===== src/rtl/seq_divider.sv =====
// Sequential restoring divider: one quotient bit per cycle, MSB first.
// The quotient is also shown in decimal on active-low 7-segment digits.
module seq_divider #(
   parameter int N             = 4,
   parameter int DISPLAY_WIDTH = 2
) (
   input  logic                       clk,
   input  logic                       rst,
   input  logic                       start,
   input  logic [N-1:0]               m,
   input  logic [N-1:0]               q,
   output logic                       busy,
   output logic                       done,
   output logic [N-1:0]               quotient,
   output logic [N-1:0]               remainder,
   output logic                       divByZero,
   output logic [7*DISPLAY_WIDTH-1:0] displaySeg
);

   localparam int CW    = $clog2(N + 1);
   localparam int BCD_D = (N + 2) / 3;
   localparam int NDIG  = (BCD_D > DISPLAY_WIDTH) ? BCD_D : DISPLAY_WIDTH;

   function automatic longint unsigned pow10(input int n);
      longint unsigned p;
      p = 1;
      for (int i = 0; i < n; i++) p = p * 10;
      return p;
   endfunction

   localparam longint unsigned LIMIT = pow10(DISPLAY_WIDTH) - 1;

   typedef enum logic [1:0] {
      IDLE,
      CALC,
      DONE
   } state_t;

   state_t r_state;
   state_t w_next;

   logic [N:0]    r_rem;
   logic [N-1:0]  r_dvd;
   logic [N-1:0]  r_dvs;
   logic [CW-1:0] r_cnt;
   logic          r_zero;
   logic          r_done;
   logic [N-1:0]  r_quo;
   logic [N-1:0]  r_remo;
   logic          r_dbz;

   logic          w_busy;
   logic [N:0]    w_shift;
   logic [N:0]    w_diff;
   logic          w_ge;

   always_ff @(posedge clk) begin
      if (rst) r_state <= IDLE;
      else     r_state <= w_next;
   end

   always_comb begin
      w_next = r_state;
      w_busy = 1'b0;
      case (r_state)
         IDLE: begin
            if (start) w_next = (q == '0) ? DONE : CALC;
         end
         CALC: begin
            w_busy = 1'b1;
            if (r_cnt == CW'(1)) w_next = DONE;
         end
         DONE:    w_next = IDLE;
         default: w_next = IDLE;
      endcase
   end

   // Partial remainder is one bit wider so the shifted value never wraps.
   assign w_shift = (r_rem << 1) | {{N{1'b0}}, r_dvd[N-1]};
   assign w_ge    = (w_shift >= {1'b0, r_dvs});
   assign w_diff  = w_shift - {1'b0, r_dvs};

   always_ff @(posedge clk) begin
      if (rst) begin
         r_rem  <= '0;
         r_dvd  <= '0;
         r_dvs  <= '0;
         r_cnt  <= '0;
         r_zero <= 1'b0;
         r_done <= 1'b0;
         r_quo  <= '0;
         r_remo <= '0;
         r_dbz  <= 1'b0;
      end else begin
         r_done <= 1'b0;
         case (r_state)
            IDLE: begin
               if (start) begin
                  r_dvd  <= m;
                  r_dvs  <= q;
                  r_rem  <= '0;
                  r_cnt  <= CW'(N);
                  r_zero <= (q == '0);
               end
            end
            CALC: begin
               r_rem <= w_ge ? w_diff : w_shift;
               r_dvd <= {r_dvd[N-2:0], w_ge};
               r_cnt <= r_cnt - CW'(1);
            end
            DONE: begin
               r_done <= 1'b1;
               if (r_zero) begin
                  r_quo  <= '1;
                  r_remo <= r_dvd;
                  r_dbz  <= 1'b1;
               end else begin
                  r_quo  <= r_dvd;
                  r_remo <= r_rem[N-1:0];
                  r_dbz  <= 1'b0;
               end
            end
            default: ;
         endcase
      end
   end

   assign busy      = w_busy;
   assign done      = r_done;
   assign quotient  = r_quo;
   assign remainder = r_remo;
   assign divByZero = r_dbz;

   function automatic logic [6:0] seg7(input logic [3:0] d);
      case (d)
         4'd0:    return 7'b1000000;
         4'd1:    return 7'b1111001;
         4'd2:    return 7'b0100100;
         4'd3:    return 7'b0110000;
         4'd4:    return 7'b0011001;
         4'd5:    return 7'b0010010;
         4'd6:    return 7'b0000010;
         4'd7:    return 7'b1111000;
         4'd8:    return 7'b0000000;
         4'd9:    return 7'b0010000;
         default: return 7'b1111111;
      endcase
   endfunction

   logic [4*NDIG-1:0]          w_bcd;
   logic                       w_over;
   logic [7*DISPLAY_WIDTH-1:0] w_disp;

   // Double-dabble: add 3 to any digit >= 5 before each shift.
   always_comb begin
      w_bcd = '0;
      for (int i = N - 1; i >= 0; i--) begin
         for (int d = 0; d < NDIG; d++) begin
            if (w_bcd[4*d +: 4] >= 4'd5)
               w_bcd[4*d +: 4] = w_bcd[4*d +: 4] + 4'd3;
         end
         w_bcd = {w_bcd[4*NDIG-2:0], r_quo[i]};
      end
   end

   assign w_over = (64'(r_quo) > LIMIT);

   always_comb begin
      w_disp = '0;
      for (int d = 0; d < DISPLAY_WIDTH; d++) begin
         w_disp[7*d +: 7] = w_over ? 7'b0111111 : seg7(w_bcd[4*d +: 4]);
      end
   end

   assign displaySeg = w_disp;

endmodule


===== config.mk =====
export PLATFORM = ihp-sg13g2
export DESIGN_NAME = seq_divider
export DESIGN_NICKNAME = d
export VERILOG_FILES = /design/src/rtl/seq_divider.sv
export SDC_FILE = /design/constraint.sdc
export NUM_CORES = 1
export LEC_CHECK = 0
export BUFFER_PORTS_ARGS = -buffer_cell sg13g2_buf_2
export CAP_MARGIN = 20
export CORE_MARGIN = 18
export CORE_UTILIZATION = 50
export DETAILED_ROUTE_END_ITERATION = 8
export PLACE_DENSITY = 0.86
export SLEW_MARGIN = 20
export SYNTH_ARGS = -nofsm -noshare
export SYNTH_HDL_FRONTEND = slang
export SYNTH_SLANG_ARGS = --single-unit

===== constraint.sdc =====
create_clock -name clk -period 1 [get_ports clk]
set_input_delay 0.2 -clock clk [delete_from_list [all_inputs] [get_ports clk]]
set_output_delay 0.2 -clock clk [all_outputs]
set_load 0.03 [all_outputs]

==> impl_metrics.ini, run 1 <==
[outcome]
status = finished, violations left
violations = negative setup slack

[setup_path]
r2r_slack_ns = -0.01
crit_fanout = 4
max_stage_delay_ns = 0.22
cp.arrival_ns = 0.97
r2r_end = r_rem[3]
end_kind = output pin
r2r-start = r_rem[0]
path_buf_inv = 2
crit_chain = buf_1, xnor2_1, o21ai_1, and2_2, buf_8
cp-start-kind = register
cpMaxStageDelayCell = dfrbpq_2
path_class = register to output pin
crit_cells = 5
critPathRequiredTime_ns = 0.80
r2r_cells = 6
path_delay_family = flip-flops

[hold_path]
hold_path_depth = 3
worstHoldPathType = primary input to register
min_from = q[0]
min_to = r_dvs[0]

[clock_network]
cts_made_buffers = 5
cts.sinks = 28
clk_path_buf_depth = 2
cts_max_level = 2
cts_root_buffer = buf_4
cts_tree = done
path_clk_slew_ns = 0.05
clock_latency_ns = 0.20

[power_and_ir_drop]
combPwrFrac_pct = 21.1
p_leak_nw = 136.2
seq_power_share_pct = 61.8
p_per_area_mw_per_mm2 = 621.6
p_sw_share_pct = 22.21
internal_power_w = 0.002100
switchingPower_w = 0.0005996
power_frac_clock_pct = 17.1
irDropWorstVdd_mv = 6.630

[route]
dr.max_layer_used = Metal4
wl_metal4_um = 329
dr.pass1.iters = 4
drtAntennaViolNets = 0
viasPerCell = 5.619
metal2Wirelength_mm = 4.146
avgRoutedWirePerCell_um = 22.73
vias = 1753
wl_mm = 7.092
drt_iter0_drc = 157
drc = 0
routed-wl-metal3_mm = 2.616

[synth]
synth_cell_types = 33
ys.flop_type = dfrbpq_1
synth.top_cell.area_share_pct = 43.20
seq_area_frac_synth_pct = 43.20
synth.cell_area_mm2 = 0.003175
synth_area_per_cell_um2 = 14.63
synth_area_leader_cell = dfrbpq_1
ys_top_cells_by_area = dfrbpq_1, nor2_1, nor3_1
synth-seq-cells = 28
synth_cells = 217
yosys_warnings = 1

[grt]
gr-total-overflow = 0
grt_antenna_before_repair = 0
grt_pass1_vias = 1706
grt_pass1_wl_mm = 10.28
grt_usage_pct = 6.629
grt_max_degree = 9

[timing]
setup_ws_ns = -0.1706
finalHoldViolations = 0
holdWs_ns = 0.1759
fanout_violations = 0
slew_headroom_pct = 90.67
drv_slew = 0
post-route-min-period_ns = 1.171
worst_slew_pin_slew_ns = 0.2340
fmaxAchievable_ghz = 0.8542
setup_viol = 12
rsz0062_at_grt = yes
skew_ns = 0.006382
period_share_pct = 117.1
setup_tns_ns = -0.8681

[finish]
final_nets = 322
fill_cells = 278
final_cells = 312
drive_above_1_share_pct = 26.28
n_antenna_cell = 0
syn_to_final_growth_pct = 36.80

[floorplanning]
ios = 36
die_x_um = 115.7
start_util_pct = 53.03
nWellTaps = 0
dieArea_mm2 = 0.01338
placeableCoreArea_mm2 = 0.005988
die_height_um = 115.7
num_rows = 20

[place]
dp.cells = 290
dp_slack_ns = 0.01314
place_congestion = 0.5082
dp_hpwl_mm = 4.495
portBuffers = 32

[job]
drv_cap = 0
tightest hold or removal path, stage by stage:
cell	delay (ns)
buf_2	0.06
nand2_1	0.03
a21oi_1	0.05
per-layer routing:
layer / vias up / global-route usage, %
Metal5: - / 0
Metal4: 0 / 0
Metal3: 59 / 9.186
Metal2: 781 / 18.59
Metal1: 913 / -
flip-flops by register name (all words and copies together), names as in the netlist:
register,flops
divByZero,1
done,1
quotient,4
r_cnt,3
r_dvd,4
r_dvs,4
r_rem,4
r_state,2
r_zero,1
remainder,4
what timing repair did:
item	CTS	global route
hold buffers	0	0
setup buffers	8	6
pin swaps	3	9
endpoints found under the setup margin	12	33
resized for setup	24	31
power groups by stage:
stage | logic, W | clock network [W] | registers (W)
floorplan | 0.000343 | 0 | 0.00169
global placement | 0.000459 | 0 | 0.00168
detailed placement | 0.000467 | 0 | 0.00168
CTS | 0.000500 | 0.000468 | 0.00166
global route | 0.000620 | 0.000511 | 0.00167
finish | 0.000570 | 0.000461 | 0.00167
cell usage after synthesis, types with 3 or more instances:
library cell,count
inv_1,6
mux2_1,5
nand2_1,13
nand3_1,5
nand2b_2,3
nor4_1,3
nor2_1,36
buf_1,13
nor2b_1,9
and2_1,5
xnor2_1,5
a21o_1,4
a21oi_1,16
o21ai_1,10
nor3_1,19
nand2b_1,8
a22oi_1,5
nand4_1,3
dfrbpq_1,28
or2_1,3
a221oi_1,3
final cells by class:
cell class              instances  area [um^2]  area share, %
flip-flops and latches         28         1384          31.87
multi-input cells             163         1638          37.72
tie cells                      31        225.0          5.180
inverters                       7        50.80          1.170
repair buffers                 75        950.7          21.89
clock buffers                   8        94.35          2.172
worst max-delay path by stage:
stage | from | endpoint | slack, ns
6_report | quotient[1] | displaySeg[1] | -0.17
5_1_grt | quotient[1] | displaySeg[1] | -0.24
4_1_cts | quotient[1] | displaySeg[2] | -0.08
3_5_place_dp | r_rem[0] | r_rem[3] | 0.01
3_3_place_gp | r_rem[0] | r_rem[3] | 0.04
2_1_floorplan | quotient[3] | displaySeg[10] | -0.02
layout by cell type (no fill, tap or decap), types with 3 or more instances in the layout:
| cell type | n |
|---|---|
| buf_1 | 34 |
| nor2_1 | 32 |
| tiehi | 29 |
| buf_2 | 25 |
| dfrbpq_1 | 21 |
| nor3_1 | 18 |
| a21oi_1 | 14 |
| nand2_1 | 13 |
| buf_8 | 11 |
| o21ai_1 | 10 |
| buf_4 | 9 |
| nand2b_1 | 8 |
| nor2b_2 | 7 |
| dfrbpq_2 | 7 |
| inv_1 | 6 |
| a22oi_1 | 5 |
| xnor2_1 | 5 |
| nand3_1 | 5 |
| mux2_1 | 5 |
| nor2_2 | 4 |
| a21o_1 | 4 |
| buf_16 | 4 |
| nand2b_2 | 3 |
| or2_2 | 3 |
| a21oi_2 | 3 |
| nor4_1 | 3 |
| and2_1 | 3 |
| nand4_1 | 3 |
| a221oi_1 | 3 |
cell families after synthesis:
kind of cell / Yosys count / synth area share [%]
AND/OR/NAND/NOR: 111 / 30.29
AO/OA/AOI/OAI: 39 / 12.57
flip-flops: 28 / 43.20
buffers and inverters: 24 / 6.800
XOR/XNOR: 7 / 3.200
multiplexers: 6 / 3.486
other: 2 / 0.4572
metrics by stage:
stage	cell area [um^2]	utilization, %	total power (W)
2_1_floorplan	3426	-	0.002029
3_3_place_gp	3763	62.85	0.002140
3_5_place_dp	3763	62.85	0.002150
4_1_cts	4062	67.85	0.002631
5_1_grt	4344	72.55	0.002806
6_report	4344	72.55	0.002700
Power figures use the tool's default switching activity.
==> run 2: changes to the inputs <==
Settings changed: PLACE_DENSITY 0.86 to 0.83.
==> impl_metrics.ini, run 2 (synthesized netlist as in run 1, its figures left out) <==
[timing]
period_share_pct = 114.7
worst_slew_pin_slew_ns = 0.1990
finalHoldViolations = 0
slew_headroom_pct = 92.07
holdWs_ns = 0.1873
setup_ws_ns = -0.1475
fanout_violations = 0
setup_tns_ns = -1.252
rsz0062_at_grt = yes
setup_viol = 11
skew_ns = 0.008909
drv_slew = 0
post-route-min-period_ns = 1.147
fmaxAchievable_ghz = 0.8715

[outcome]
status = finished, violations left
violations = negative setup slack

[floorplanning]
placeableCoreArea_mm2 = 0.005988
dieArea_mm2 = 0.01338
nWellTaps = 0
num_rows = 20
ios = 36
start_util_pct = 53.03
die_x_um = 115.7
die_height_um = 115.7

[clock_network]
clk_path_buf_depth = 2
cts.sinks = 28
cts_max_level = 2
cts_tree = done
cts_made_buffers = 5
path_clk_slew_ns = 0.05
postCtsHoldBufs = 0
cts_root_buffer = buf_4
clock_latency_ns = 0.20

[finish]
drive_above_1_share_pct = 26.02
final_nets = 329
final_cell_mix = buf_1, buf_2, nor2_1, tiehi, dfrbpq_1
fill_cells = 283
final_common_cell = buf_1
n_antenna_cell = 0
utilization_pct = 71.42
syn_to_final_growth_pct = 34.69
final_cells = 319

[power_and_ir_drop]
p_per_area_mw_per_mm2 = 631.6
p_leak_nw = 137.2
irDropWorstVdd_mv = 6.842

[setup_path]
critPathRequiredTime_ns = 0.80
cp-start-kind = register
r2r_end = r_rem[3]
cp.arrival_ns = 0.95
r2r_slack_ns = 0.01
crit_fanout = 5
max_stage_delay_ns = 0.22
r2r_cells = 7
path_class = register to output pin
cpMaxStageDelayCell = dfrbpq_2
crit_chain = buf_4, buf_8, xnor2_1, o21ai_1, and2_2, buf_8
worstSetupStartpoint = quotient[1]
r2r-start = r_rem[0]
end_kind = output pin
path_delay_family = buffers and inverters
path_common_cell = buf_8
path_buf_inv = 3

[route]
wl_mm = 6.547
viasPerCell = 5.502
vias = 1755
drt_iter0_drc = 91
drtAntennaViolNets = 0
dr.pass1.iters = 4
drc = 0
avgRoutedWirePerCell_um = 20.52

[grt]
grt_antenna_before_repair = 0
grt_usage_pct = 6.186
grt_pass1_vias = 1690
gr-total-overflow = 0
grt_pass1_wl_mm = 9.835
grt_max_degree = 9

[job]
drv_cap = 0

[place]
place_congestion = 0.5132
portBuffers = 32
dp_slack_ns = -0.01487
dp_hpwl_mm = 4.681
dp.cells = 290

[hold_path]
worstHoldPathType = primary input to register
hold_path_depth = 3
min_to = r_dvs[3]
min_from = q[3]
[run 2: metrics by stage]
stage | cell area [um^2] | power, W
after detailed placement | 3747 | 0.002153
after global routing | 4277 | 0.002805
after floorplan | 3426 | 0.002029
after CTS | 4024 | 0.002637
after global placement | 3747 | 0.002138
final | 4277 | 0.002701
[run 2: report_power, final]
group | total [W] | switching (W) | internal (W)
clock network | 0.000465 | 0.000246 | 0.000219
registers | 0.00166 | 0.0000489 | 0.00161
logic | 0.000572 | 0.000305 | 0.000268
total | 0.00270 | 0.000599 | 0.00210
[run 2: area by class of cell]
class | count | area (um^2) | area share (%)
multi-input combinational | 163 | 1640 | 38.35
sequential | 28 | 1383 | 32.33
timing repair buffer | 82 | 883.6 | 20.66
tie | 31 | 225.0 | 5.261
clock buffer | 8 | 94.35 | 2.206
inverter | 7 | 50.80 | 1.188
[run 2: worst reg2reg max path, stage by stage, from the launching register on]
cell and delay, ns:
dfrbpq_1 0.20, nor2b_2 0.13, a221oi_1 0.05, buf_2 0.11, buf_1 0.07, o21ai_1 0.10, nand4_1 0.14, a21oi_1 0.09
[run 2: how the worst max path moves through the flow]
stage,cells past startpoint,slack [ns],end
after detailed placement,5,-0.01,r_rem[3]
after global placement,5,0.05,r_rem[3]
after global routing,6,-0.20,displaySeg[1]
final,6,-0.15,displaySeg[1]
after CTS,5,-0.09,displaySeg[2]
after floorplan,3,-0.02,displaySeg[10]
[run 2: per-layer routing]
metal	wire, um	up-vias	global-route usage, %
Metal5	0	-	0
Metal4	132	0	0
Metal3	2569	29	8.951
Metal2	3845	799	16.84
Metal1	-	927	-
[run 2: repair_timing]
action	CTS	global route
endpoints found under the setup margin	13	23
setup buffers	12	9
gates cloned	0	0
gates resized for setup	15	31
pin swaps	6	13
endpoints found under the hold margin	0	0
